File: src/rtl/seven_segment_frame_decoder.sv
// Recovers displayed digits from a multiplexed, active-low seven-segment drive.
// Build option: SSD_HEX_DECODE_EN adds the A..F glyphs as codes 10..15.
module seven_segment_frame_decoder #(
    parameter int STABLE_CYCLES = 4
) (
    input  logic        clk,
    input  logic        rst,
    input  logic [3:0]  Anode,
    input  logic [6:0]  LED_out,
    output logic [15:0] digits,
    output logic        frame_valid,
    output logic [3:0]  captured_mask,
    output logic        digit_err
);

    localparam logic [7:0] STABLE = 8'(STABLE_CYCLES);

    logic [3:0]  anode_q;
    logic [6:0]  led_q;
    logic [7:0]  cnt;
    logic [15:0] shadow;

    logic        changed;
    logic        blank;
    logic [7:0]  cnt_next;
    logic        hit;
    logic [3:0]  low;
    logic        one_hot;
    logic [4:0]  dec;
    logic        capture_ok;
    logic        err_set;
    logic [3:0]  mask_next;

    // Returns {valid, code}; valid=0 means the glyph is not a known digit.
    function automatic logic [4:0] decode(input logic [6:0] seg);
        logic [4:0] r;
        case (seg)
            7'b0000001: r = {1'b1, 4'h0};
            7'b1001111: r = {1'b1, 4'h1};
            7'b0010010: r = {1'b1, 4'h2};
            7'b0000110: r = {1'b1, 4'h3};
            7'b1001100: r = {1'b1, 4'h4};
            7'b0100100: r = {1'b1, 4'h5};
            7'b0100000: r = {1'b1, 4'h6};
            7'b0001111: r = {1'b1, 4'h7};
            7'b0000000: r = {1'b1, 4'h8};
            7'b0000100: r = {1'b1, 4'h9};
`ifdef SSD_HEX_DECODE_EN
            7'b0001000: r = {1'b1, 4'hA};
            7'b1100000: r = {1'b1, 4'hB};
            7'b0110001: r = {1'b1, 4'hC};
            7'b1000010: r = {1'b1, 4'hD};
            7'b0110000: r = {1'b1, 4'hE};
            7'b0111000: r = {1'b1, 4'hF};
`endif
            default:    r = 5'b0_0000;
        endcase
        return r;
    endfunction

    always_comb begin
        changed  = (Anode != anode_q) || (LED_out != led_q);
        blank    = (Anode == 4'b1111);
        cnt_next = cnt;
        if (changed || blank)
            cnt_next = 8'd1;
        else if (cnt != STABLE)
            cnt_next = cnt + 8'd1;

        // A dwell fires only on the edge where the count arrives at STABLE,
        // so a long steady dwell captures once and never repeats.
        hit = (cnt_next == STABLE) && (changed || (cnt != STABLE)) && !blank;

        low     = ~Anode;
        one_hot = (low != 4'b0000) && ((low & (low - 4'd1)) == 4'b0000);
        dec     = decode(LED_out);

        capture_ok = hit && one_hot && dec[4];
        err_set    = hit && !(one_hot && dec[4]);

        mask_next = (captured_mask == 4'b1111) ? 4'b0000 : captured_mask;
        if (capture_ok)
            mask_next = mask_next | low;
    end

    always_ff @(posedge clk) begin
        if (rst) begin
            anode_q       <= 4'b1111;
            led_q         <= 7'b1111111;
            cnt           <= 8'd0;
            shadow        <= 16'h0000;
            digits        <= 16'h0000;
            frame_valid   <= 1'b0;
            captured_mask <= 4'b0000;
            digit_err     <= 1'b0;
        end else begin
            anode_q       <= Anode;
            led_q         <= LED_out;
            cnt           <= cnt_next;
            captured_mask <= mask_next;
            frame_valid   <= 1'b0;
            // Publish the old shadow; a capture on this same edge belongs to the next frame.
            if (captured_mask == 4'b1111) begin
                digits      <= shadow;
                frame_valid <= 1'b1;
            end
            if (capture_ok) begin
                for (int i = 0; i < 4; i++)
                    if (low[i])
                        shadow[i*4 +: 4] <= dec[3:0];
            end
            if (err_set)
                digit_err <= 1'b1;
        end
    end

endmodule

File: config.mk
export PLATFORM = ihp-sg13g2
export DESIGN_NAME = seven_segment_frame_decoder
export DESIGN_NICKNAME = d
export VERILOG_FILES = /design/src/rtl/seven_segment_frame_decoder.sv
export SDC_FILE = /design/constraint.sdc
export NUM_CORES = 1
export LEC_CHECK = 0
export ABC_CLOCK_PERIOD_IN_PS = 2000
export BUFFER_PORTS_ARGS = -buffer_cell sg13g2_buf_1
export CORE_ASPECT_RATIO = 0.7
export CORE_MARGIN = 35
export CORE_UTILIZATION = 40
export CTS_CLUSTER_DIAMETER = 40
export CTS_CLUSTER_SIZE = 5
export DETAILED_ROUTE_END_ITERATION = 10
export SLEW_MARGIN = 15
export SYNTH_ARGS = -nofsm -noshare
export SYNTH_HDL_FRONTEND = slang
export SYNTH_SLANG_ARGS = --single-unit
File: constraint.sdc
create_clock -name clk -period 2 [get_ports clk]
set_clock_uncertainty 0.1 [all_clocks]
set_input_delay 0.4 -clock clk [delete_from_list [all_inputs] [get_ports clk]]
set_output_delay 0.4 -clock clk [all_outputs]
set_load 0.005 [all_outputs]
# Word-level counts from Yosys, hierarchy flattened
# Index checks and enable logic that the tools add are counted.
# Widths: inputs -> output; s select.
[totals]
latch_bits = 0
output_inout_bits = 22
ff_bits = 57
memories = 0
rom_bits = 0
mem_bits_rw = 0
[op_classes]
n_eq_ne = 15
n_div = 0
addsub = 2
reduce_logical = 19
bitwise = 3
multipliers = 0
magnitude_cmp = 0
muxes = 6
shifts = 0
[op_table]
columns = ["op", "n"]
rows = [
  ["$pmux 5 s10", 1],
  ["$mux 8", 2],
  ["$eq 7x3->1 const B", 2],
  ["$eq 7x6->1 const B", 2],
  ["$eq 7x7->1 const B", 2],
  ["$add 8x1->8 const B", 1],
  ["$eq 4x4->1 const B", 2],
  ["$eq 8x3->1 const B", 1],
  ["$mux 4", 2],
  ["$ne 8x3->1 const B", 1],
  ["$reduce_and 2->1", 4],
  ["$eq 7x1->1 const B", 1],
  ["$eq 7x4->1 const B", 1],
  ["$eq 7x5->1 const B", 1],
  ["$logic_and 1x1->1", 7],
  ["$logic_not 7->1", 1],
  ["$ne 7x7->1", 1],
  ["$and 4x4->4", 1],
  ["$logic_not 4->1", 1],
  ["$ne 4x4->1", 1],
  ["$not 4->4", 1],
  ["$or 4x4->4", 1],
  ["$reduce_bool 4->1", 1],
  ["$sub 4x1->4 const B", 1],
  ["3 further kinds", 6],
]

# Logic depth before layout (Yosys ltp)
# Gate-level depths: netlist (run 1).
[logic_depth]
ltp_word = 10
ltp_mapped = 8
mapped_depth_nobuf = 6

# Least setup slack after synthesis (run 1)
# No wires, ideal clock.
[synth_path]
kind = "input to register"
start = "input LED_out[0]"
end = "register shadow[0]"
setup_ns = 0.122
t_arrival_ns = 1.378
required_ns = 1.778
path_slack_ns = 0.400
stages = 8
path_cell_list = "buf_1 > and2_1 > mux2_1 > a221oi_1 > a21o_1 > or3_1 > buf_4 > mux2_1"
[synth_between]
elab_chain_cells = 10
[synth_lines]
columns = ["element", "line_no", "rtl"]
rows = [
  ["start: declaration", "9", "input logic [6:0] LED_out,"],
  ["$ne 7x7->1", "62", "changed = (Anode != anode_q) || (LED_out != led_q);"],
  ["$logic_or 1x1->1", "62", ""],
  ["$logic_or 1x1->1", "65", "if (changed || blank)"],
  ["$mux 8", "65", ""],
  ["$eq 8x3->1", "72", "hit = (cnt_next == STABLE) && (changed || (cnt != STABLE)) && !blank;"],
  ["$logic_and 1x1->1 (2 in series)", "72", ""],
  ["$logic_and 1x1->1 (2 in series)", "78", "capture_ok = hit && one_hot && dec[4];"],
  ["$reduce_and 2->1 (no line)", "-", ""],
  ["end signal: indexed assignment", "110", "shadow[i*4 +: 4] <= dec[3:0];"],
  ["end: declaration", "21", "logic [15:0] shadow;"],
]
# Parallel ways exist; a longest one is shown, timed or not.
# A chain may end at the register's enable or synchronous reset.

# Final worst setup path (run 1)
[layout_path]
start = "register cnt[4]"
end = "register shadow[0]"
[layout_between]
elab_chain_cells = 9
[layout_lines]
columns = ["element", "line_no", "rtl"]
rows = [
  ["start: declaration", "20", "logic [7:0] cnt;"],
  ["start signal: assignment", "99", "cnt <= cnt_next;"],
  ["$add 8x1->8 or $ne 8x3->1 (tied branches)", "68, 67, 72", ""],
  ["$mux 8", "67", "else if (cnt != STABLE)"],
  ["$mux 8", "65", ""],
  ["$eq 8x3->1", "72", ""],
  ["$logic_and 1x1->1 * (2 in series)", "72", ""],
  ["$logic_and 1x1->1 * (2 in series)", "78", ""],
  ["$reduce_and 2->1 (no line) *", "-", ""],
]
# Mark *: on every way between the ends. The rest lies on a longest branch, timed or not.

==> impl_metrics.csv, run 1 <==
group,metric,value,unit
sta,relSlewSlack,87.9,%
hold_path,hp-class,"register to register",
setup_path,reg2regPathDepth,6,
clock_tree,clock_path_buffers,2,
final_layout,diodes,0,
setup_path,required,2.11,ns
route,drc_errors,0,
synthesis,synthCells,275,
hold_path,hp-start,"digit_err$_SDFFE_PP0P_",
floorplanning,die_area,33300,um^2
synthesis,muxShareOfSynthArea,6.18,%
synthesis,yosysWarnings,1,
hold_path,hold_path_depth,2,
route,routedWlPerCell,21.6,um
route,metal4RoutedLength,42,um
final_layout,num-nets-final,396,
floorplanning,core,11600,um^2
route,drtIter0Drc,55,
sta,finalMaxSlewViolations,0,
synthesis,synth_area_leaders,"dfrbpq_1 56%, mux2_1 6.2%, nand2_1 6.1%, a21oi_1 4.7%, xnor2_1 4.4%",
outcome,status,"finished with violations",
global_route,grt_first_pass_wirelength,13300,um
synthesis,synth_area_per_cell,18.2,um^2
sta,timing.fmax,612,MHz
floorplanning,start_util,43.0,%
route,avgViaCountPerCell,4.99,
clock_tree,cts_setup_buffers,0,
global_route,grt_pass1_vias,2112,
clock_tree,clk_latency,0.32,ns
floorplanning,io_pins,35,
clock_tree,cts_buffers,17,
sta,tns,0,ns
floorplanning,nWellTaps,0,
clock_tree,clkTransAtPathRegs,0.03,ns
setup_path,r2r_start,"cnt[4]$_SDFF_PP0_",
setup_path,startpoint_type,"register",
floorplanning,die_w,204,um
route,wl_metal3,4050,um
synthesis,synth-xor-area-share,6.10,%
setup_path,critPathCaptureType,"register",
floorplanning,row_count,23,
synthesis,yosysTopAreaCell,"dfrbpq_1",
synthesis,synthTopCellsByCount,"57 x dfrbpq_1, 42 x nand2_1, 26 x a21oi_1, 18 x nor2b_1, 17 x mux2_1",
global_route,grt_max_degree,17,
setup_path,cp-startpoint,"cnt[4]$_SDFF_PP0_",
route,metal2_length,4270,um
synthesis,syn-cell-area,4990,um^2
synthesis,synth_top_area_share,55.9,%
clock_tree,cts_sinks,57,
sta,period_share,81.7,%
route,vias,1936,
route,drt-total-wl,8370,um
synthesis,synthFlopType,"dfrbpq_1",
global_route,antenna_found_initial,0,
setup_path,path_cells,"or4_1 -> or4_1 -> or4_1 -> a21o_1 -> or3_1 -> mux2_1",
sta,setup_viol,0,
synthesis,ys_seq_area_share,55.9,%
final_layout,layout-drive-gt1-share,4.38,%
global_route,track_usage,3.58,%
clock_tree,ctsHoldBuffers,0,
clock_tree,htreeDepth,4,
placed_design,place.gp.congestion,0.479,
clock_tree,cts-root-buf,"buf_4",
final_layout,n_fill_cell,662,
synthesis,ys_types,29,
floorplanning,fp.dieH,163,um
setup_path,worstSetupPathType,"register to register",
power,vdd.ir_drop.worst,10.6,mV
final_layout,final_util,52.0,%
route,drt_pass1_iterations,4,
synthesis,synth_compound_area_share,6.29,%
sta,worstMarginPinSlew,0.305,ns
global_route,grt-ovfl-total,0,
sta,rsz0062_at_grt,"no",
placed_design,dp_hpwl,6750,um
placed_design,port_buffers,34,
power,powerDensity,424,nW/um^2
clock_tree,cts_tree,"built",
sta,min_period,1.63,ns
final_layout,area_growth,20.9,%
synthesis,synth_comb_area_leader,"simple AND/OR/NAND/NOR gates",
synthesis,synth.most_common_cell,"dfrbpq_1",
route,ant_nets,0,
setup_path,cp_slowest_stage_delay,0.24,ns
power,power_leakage,374,nW
synthesis,yosys.area_share.simple,21.3,%
synthesis,synth_seq_cells,57,
sta,fanout_violations,1,
run,drv_cap,0,
setup_path,crit_fanout,5,
setup_path,crit_slowest_cell,"or3_1",
clock_tree,post_cts_resize_count,0,
sta,hold_viol,0,
setup_path,arrival,1.74,ns
setup_path,cpMostUsedCell,"or4_1",
outcome,violations,"max-fanout violations",
[critical path: cells and delay by family (launching register included)]
family             cells  cell delay, ns
AOI/OAI and AO/OA      1            0.14
DFF                    1            0.21
muxes                  1            0.17
and+or+nand+nor        4            0.90
[registers in the layout (all words and copies together) (netlist names)]
| register | flops |
|---|---|
| anode_q | 4 |
| captured_mask | 4 |
| cnt | 8 |
| digit_err | 1 |
| digits | 16 |
| frame_valid | 1 |
| led_q | 7 |
| shadow | 16 |
[report_power, final]
| part | internal, W | switching [W] | total, W |
|---|---|---|---|
| combinational | 0.0000284 | 0.0000514 | 0.0000798 |
| sequential | 0.00154 | 0.00000316 | 0.00154 |
| clock | 0.000611 | 0.000328 | 0.000940 |
| total | 0.00218 | 0.000383 | 0.00256 |
[final timing paths]
check	to	slack, ns
worst max-delay path	shadow[0]$_SDFFE_PP0P_	0.37
worst min-delay path	digit_err$_SDFFE_PP0P_	0.19
worst max register to register	shadow[0]$_SDFFE_PP0P_	0.37
worst min register to register	digit_err$_SDFFE_PP0P_	0.19
[layout make-up]
type / count / area (um^2) / area share (%)
tie cells: 57 / 414 / 6.86
repair buffers: 51 / 370 / 6.13
inverters: 7 / 38.1 / 0.631
multi-input cells: 192 / 1990 / 33.0
flip-flops and latches: 57 / 2790 / 46.3
clock buffers: 17 / 392 / 6.49
clock inverters: 7 / 38.1 / 0.631
[metrics by stage]
| stage | total power, W | std cells | hold WS, ns | setup slack [ns] | instance area, um^2 |
|---|---|---|---|---|---|
| 2_1_floorplan | 0.00161 | 331 | 0.171 | 0.400 | 5400 |
| 3_3_place_gp | 0.00163 | 364 | 0.179 | 0.171 | 5600 |
| 3_5_place_dp | 0.00163 | 364 | 0.181 | 0.152 | 5600 |
| 4_1_cts | 0.00258 | 388 | 0.191 | 0.356 | 6030 |
| 5_1_grt | 0.00264 | 388 | 0.204 | 0.299 | 6030 |
| 6_report | 0.00256 | 388 | 0.192 | 0.366 | 6030 |
[cells by family after synthesis]
family | count (synthesis)
multiplexers | 17
AO/OA/AOI/OAI | 33
flip-flops | 57
XOR/XNOR | 21
buffers and inverters | 25
AND/OR/NAND/NOR | 121
other | 1
[metal layers]
metal	vias to the layer above	share of wire [%]	track usage, %
Metal2	808	51	7.92
Metal5	-	0	0
Metal3	4	48	6.52
Metal1	1124	-	-
Metal4	0	0.50	0
[layout by cell type (no fill, tap or decap), types with 2 or more instances in the layout]
master	instances
dfrbpq_1	57
tiehi	57
buf_1	51
nand2_1	42
a21oi_1	26
nor2b_1	18
mux2_1	17
buf_8	16
xnor2_1	15
inv_1	14
nor2_1	13
or2_1	13
nand4_1	6
xor2_1	6
nor3_1	4
nor4_1	4
or3_1	4
nand3_1	4
o21ai_1	3
and2_1	3
nand2b_1	3
or4_1	3
and3_1	2
a21o_1	2
Power figures use the tool's default switching activity.
==> run 2: changes to the inputs <==
--- a/config.mk
+++ b/config.mk
@@ -5,7 +5,7 @@
 export SDC_FILE = /design/constraint.sdc
 export NUM_CORES = 1
 export LEC_CHECK = 0
-export ABC_CLOCK_PERIOD_IN_PS = 2000
+export ABC_CLOCK_PERIOD_IN_PS = 1500
 export BUFFER_PORTS_ARGS = -buffer_cell sg13g2_buf_1
 export CORE_ASPECT_RATIO = 0.7
 export CORE_MARGIN = 35
==> constraint.sdc (replaced) <==
create_clock -name clk -period 1.5 [get_ports clk]
set_clock_uncertainty 0.1 [all_clocks]
set_input_delay 0.3 -clock clk [delete_from_list [all_inputs] [get_ports clk]]
set_output_delay 0.3 -clock clk [all_outputs]
set_load 0.005 [all_outputs]
==> run 2 against run 1 <==
- the flow finishes with violations (max-fanout violations, negative setup slack)
- via count grew 12%
- hold slack worse by 0.034 ns
- largest cell class unchanged
- cell count is 14% higher
- highest routed layer is now Metal5
- total power grew 35%
- final area rose by 7.4%
- count of clock-buffer cells in the layout is the same
- critical path depth rose by 1
==> impl_metrics.csv, run 2 (synthesis results as in run 1) <==
group,metric,value,unit
outcome,status,"finished with violations",
outcome,violations,"max-fanout violations, negative setup slack",
setup_path,crit_fanout,5,
setup_path,r2r_start,"cnt[5]$_SDFF_PP0_",
route,vias,2164,
hold_path,hp-class,"input port to register",
sta,timing.fmax,657,MHz
global_route,antenna_found_initial,0,
sta,setup_viol,6,
global_route,grt-ovfl-total,0,
setup_path,critPathCaptureType,"register",
power,power,0.00346,W
setup_path,rrSetupSlack,-0.02,ns
clock_tree,clkTransAtPathRegs,0.03,ns
placed_design,placed_area,6000,um^2
global_route,grt_pass1_vias,2309,
floorplanning,io_pins,35,
sta,fanout_violations,1,
floorplanning,fp.dieH,163,um
clock_tree,cts_sinks,57,
setup_path,arrival,1.62,ns
setup_path,cp_top_family,"simple AND/OR/NAND/NOR gates",
run,drv_cap,0,
clock_tree,clock_path_buffers,2,
clock_tree,cts-root-buf,"buf_4",
route,drtIter0Drc,81,
floorplanning,start_util,43.0,%
clock_tree,cts_buffers,17,
global_route,track_usage,3.90,%
sta,hold_viol,0,
final_layout,area_growth,29.8,%
sta,relSlewSlack,89.3,%
setup_path,r2r_end,"captured_mask[2]$_SDFF_PP0_",
final_layout,final_common_cell,"buf_1",
route,routedWlPerCell,20.9,um
final_layout,layout-drive-gt1-share,6.53,%
sta,min_period,1.52,ns
route,drt_pass1_iterations,5,
placed_design,place.gp.congestion,0.479,
final_layout,final_cell_mix,"102 x buf_1, 57 x dfrbpq_1, 57 x tiehi",
sta,finalMaxSlewViolations,0,
setup_path,path_cells,"or4_1 -> or4_1 -> or4_1 -> a21o_1 -> or3_2 -> buf_1 -> a21oi_2",
power,powerDensity,534,nW/um^2
placed_design,port_buffers,34,
clock_tree,ctsHoldBuffers,0,
floorplanning,die_area,33300,um^2
setup_path,worstSetupPathType,"register to register",
route,drc_errors,0,
floorplanning,nWellTaps,0,
floorplanning,row_count,23,
floorplanning,die_w,204,um
setup_path,cp-startpoint,"cnt[5]$_SDFF_PP0_",
clock_tree,cts_tree,"built",
final_layout,design_area,6480,um^2
setup_path,critPathBufInv,1,
setup_path,cpMostUsedCell,"or4_1",
final_layout,reg.largest.list,"digits x16, shadow x16, cnt x8",
setup_path,cp.depth,7,
power,power_leakage,345,nW
sta,rsz0062_at_grt,"yes",
global_route,grt_max_degree,17,
floorplanning,core,11600,um^2
final_layout,diodes,0,
setup_path,cp_slowest_stage_delay,0.24,ns
placed_design,dp_hpwl,7460,um
setup_path,required,1.60,ns
final_layout,num-nets-final,452,
route,ant_nets,0,
global_route,grt_first_pass_wirelength,14600,um
setup_path,startpoint_type,"register",
clock_tree,htreeDepth,4,
route,drt-total-wl,9290,um
final_layout,n_fill_cell,665,
setup_path,endpoint,"captured_mask[2]$_SDFF_PP0_",
setup_path,reg2regPathDepth,7,
clock_tree,clk_latency,0.32,ns
sta,worstMarginPinSlew,0.269,ns
route,avgViaCountPerCell,4.87,
sta,fin_ws,-0.0211,ns
power,vdd.ir_drop.worst,8.28,mV
sta,period_share,101,%
setup_path,crit_slowest_cell,"or3_2",
run 2: timing repair:
action	CTS	global route
pin swaps	5	3
gates cloned	0	0
hold endpoints to repair	0	0
gates resized for setup	3	4
setup endpoints to repair	20	20
setup buffers	2	2
run 2: worst reg2reg max path, stage by stage, from the launching register on:
cell and delay [ns]:
dfrbpq_1 0.18, or4_1 0.22, or4_1 0.19, or4_1 0.17, a21o_1 0.14, or3_2 0.24
buf_1 0.10, a21oi_2 0.06
run 2: worst min-delay path by stage:
| stage | from | to | slack [ns] | depth (start not counted) |
|---|---|---|---|---|
| 3_5_place_dp | digit_err$_SDFFE_PP0P_ | digit_err$_SDFFE_PP0P_ | 0.19 | 2 |
| 4_1_cts | rst | led_q[3]$_SDFF_PP1_ | 0.14 | 2 |
| 6_report | rst | led_q[3]$_SDFF_PP1_ | 0.16 | 2 |
| 2_1_floorplan | shadow[5]$_SDFFE_PP0P_ | digits[5]$_SDFFE_PP0P_ | 0.17 | 2 |
| 5_1_grt | rst | led_q[3]$_SDFF_PP1_ | 0.14 | 2 |
| 3_3_place_gp | digit_err$_SDFFE_PP0P_ | digit_err$_SDFFE_PP0P_ | 0.18 | 2 |
run 2: metal layers:
metal | vias up | global-route usage [%] | routed length, um
Metal1 | 1239 | - | -
Metal2 | 902 | 9.21 | 4990
Metal3 | 21 | 6.65 | 4190
Metal4 | 2 | 0 | 103
Metal5 | - | 0 | 4
run 2: layout make-up:
cell class / instances / area [um^2] / area share [%]
clock buffer: 17 / 392 / 6.05
clock inverter: 7 / 38.1 / 0.588
inverter: 7 / 38.1 / 0.588
multi-input combinational: 192 / 2010 / 31.1
sequential: 57 / 2790 / 43.1
tie: 57 / 414 / 6.38
timing repair buffer: 107 / 791 / 12.2
run 2: power breakdown:
group	total [W]	switching [W]	internal, W
Clock	0.00127	0.000457	0.000815
Combinational	0.000132	0.0000786	0.0000533
Sequential	0.00205	0.00000425	0.00205
Total	0.00346	0.000540	0.00292
run 2: through the flow:
step	utilization, %	hold slack [ns]	instances	TNS, ns	setup slack, ns
2_1_floorplan	-	0.171	331	0	0.00249
3_3_place_gp	51.7	0.181	416	-3.03	-0.171
4_1_cts	55.6	0.142	442	-0.0771	-0.0215
6_report	55.8	0.158	444	-0.0519	-0.0211
5_1_grt	55.8	0.139	444	-0.885	-0.0791
3_5_place_dp	51.7	0.186	416	-3.39	-0.204
==> run 3: changes to the inputs <==
==> constraint.sdc (replaced) <==
create_clock -name clk -period 1.5 [get_ports clk]
set_clock_uncertainty 0.1 [all_clocks]
set_input_delay 0.075 -clock clk [delete_from_list [all_inputs] [get_ports clk]]
set_output_delay 0.075 -clock clk [all_outputs]
set_load 0.005 [all_outputs]
==> run 3 against run 2 <==
- sequential cell count did not move
- cell count fell by 5.0%
- the run ends with max-fanout violations unresolved
- hold slack got worse by 0.11 ns
- largest power group unchanged
- fmax rose by 3.6%
- sequential power barely moved
- worst setup slack improved by 0.053 ns
==> impl_metrics.csv, run 3 (synthesis results as in run 1) <==
group,metric,value,unit
outcome,status,"finished with violations",
outcome,violations,"max-fanout violations",
floorplanning,core,11600,um^2
global_route,antenna_found_initial,0,
final_layout,design_area,6400,um^2
route,wl_metal3,4310,um
setup_path,worstSetupPathType,"register to register",
route,vias,2187,
setup_path,arrival,1.58,ns
floorplanning,die_w,204,um
clock_tree,cts_sinks,57,
floorplanning,nWellTaps,0,
setup_path,critPathCaptureType,"register",
final_layout,area_growth,28.1,%
final_layout,n_fill_cell,674,
placed_design,placed_area,5780,um^2
sta,rsz0062_at_grt,"yes",
clock_tree,clock_path_buffers,2,
floorplanning,die_area,33300,um^2
global_route,grt_pass1_vias,2329,
placed_design,place_ws,-0.0561,ns
setup_path,crit_fanout,5,
final_layout,final_common_cell,"buf_1",
sta,setup_viol,0,
setup_path,cp_slowest_stage_delay,0.23,ns
final_layout,reg.largest.list,"digits x16, shadow x16, cnt x8",
route,avgViaCountPerCell,5.18,
route,drt-total-wl,9490,um
final_layout,diodes,0,
route,ant_nets,0,
route,drt_pass1_iterations,4,
sta,worstMarginPinSlew,0.274,ns
clock_tree,cts_buffers,17,
final_layout,multi_input_area,2000,um^2
final_layout,layout-drive-gt1-share,5.69,%
setup_path,path_cells,"or4_1 -> or4_1 -> or4_1 -> a21o_1 -> or3_2 -> mux2_1",
setup_path,required,1.61,ns
clock_tree,htreeDepth,4,
power,powerDensity,543,nW/um^2
global_route,grt-ovfl-total,0,
setup_path,crit_slowest_cell,"or3_2",
floorplanning,fp.dieH,163,um
placed_design,port_buffers,34,
clock_tree,cts-root-buf,"buf_4",
route,metal4RoutedLength,150,um
sta,relSlewSlack,89.1,%
clock_tree,clkTransAtPathRegs,0.03,ns
final_layout,final_cell_mix,"71 x buf_1, 57 x dfrbpq_1, 57 x tiehi",
final_layout,seq_area,2790,um^2
power,power_leakage,350,nW
global_route,grt_first_pass_wirelength,14800,um
global_route,track_usage,3.97,%
hold_path,hp-class,"input port to register",
global_route,grt_max_degree,17,
sta,fanout_violations,1,
placed_design,place.gp.congestion,0.481,
floorplanning,io_pins,35,
sta,min_period,1.47,ns
setup_path,cpMostUsedCell,"or4_1",
route,metal2_length,5020,um
sta,timing.fmax,681,MHz
floorplanning,row_count,23,
power,vdd.ir_drop.worst,8.28,mV
placed_design,dp_hpwl,7280,um
route,routedWlPerCell,22.5,um
sta,tns,0,ns
setup_path,startpoint_type,"register",
sta,finalMaxSlewViolations,0,
final_layout,num-nets-final,430,
sta,hold_viol,0,
sta,fin_ws,0.0323,ns
sta,period_share,97.8,%
clock_tree,clk_latency,0.33,ns
route,drtIter0Drc,121,
run,drv_cap,0,
route,drc_errors,0,
clock_tree,cts_tree,"built",
floorplanning,start_util,43.0,%
[run 3: worst paths after layout]
check,start,endpoint,slack (ns),cells past startpoint
setup / recovery,cnt[7]$_SDFF_PP0_,shadow[13]$_SDFFE_PP0P_,0.03,6
setup reg to reg,cnt[7]$_SDFF_PP0_,shadow[13]$_SDFFE_PP0P_,0.03,6
hold / removal,LED_out[1],led_q[1]$_SDFF_PP1_,0.05,4
hold reg to reg,digit_err$_SDFFE_PP0P_,digit_err$_SDFFE_PP0P_,0.19,2
[run 3: final cells by class]
| type | instances | area share (%) |
|---|---|---|
| Sequential cell | 57 | 43.7 |
| Multi-Input combinational cell | 192 | 31.3 |
| Timing Repair Buffer | 85 | 11.3 |
| Tie cell | 57 | 6.47 |
| Clock buffer | 17 | 6.13 |
| Clock inverter | 7 | 0.596 |
| Inverter | 7 | 0.596 |
[run 3: metrics by stage]
step	total power [W]	cells	util [%]	hold slack [ns]
2_1_floorplan	0.00215	331	-	0.0838
3_3_place_gp	0.00219	387	49.9	0.178
3_5_place_dp	0.00219	387	49.9	0.179
4_1_cts	0.00349	422	55.1	0.0258
5_1_grt	0.00358	422	55.1	0.0394
6_report	0.00347	422	55.1	0.0450
[run 3: layer usage]
metal,track usage [%],part of all wire [%],vias to the layer above
Metal1,-,-,1189
Metal2,9.51,53,960
Metal3,6.69,45,36
Metal4,0,1.6,2
Metal5,0,0.14,-
[run 3: timing repair]
action,4_1_cts,5_1_grt
gates resized for setup,1,2
setup endpoints to repair,18,12
hold buffers,10,0
setup buffers,1,0
gates cloned,0,0
pin swaps,4,1
endpoints found under the hold margin,10,0
[run 3: critical path, delay by kind of cell, from the launching register on]
family	cells	cell delay, ns
AOI/OAI and AO/OA	1	0.14
and+or+nand+nor	4	0.78
muxes	1	0.15
DFF	1	0.17
[run 3: where the power goes]
group	total, W	internal, W	switching (W)
clock	0.00128	0.000815	0.000464
sequential	0.00205	0.00205	0.00000407
combinational	0.000140	0.0000604	0.0000798
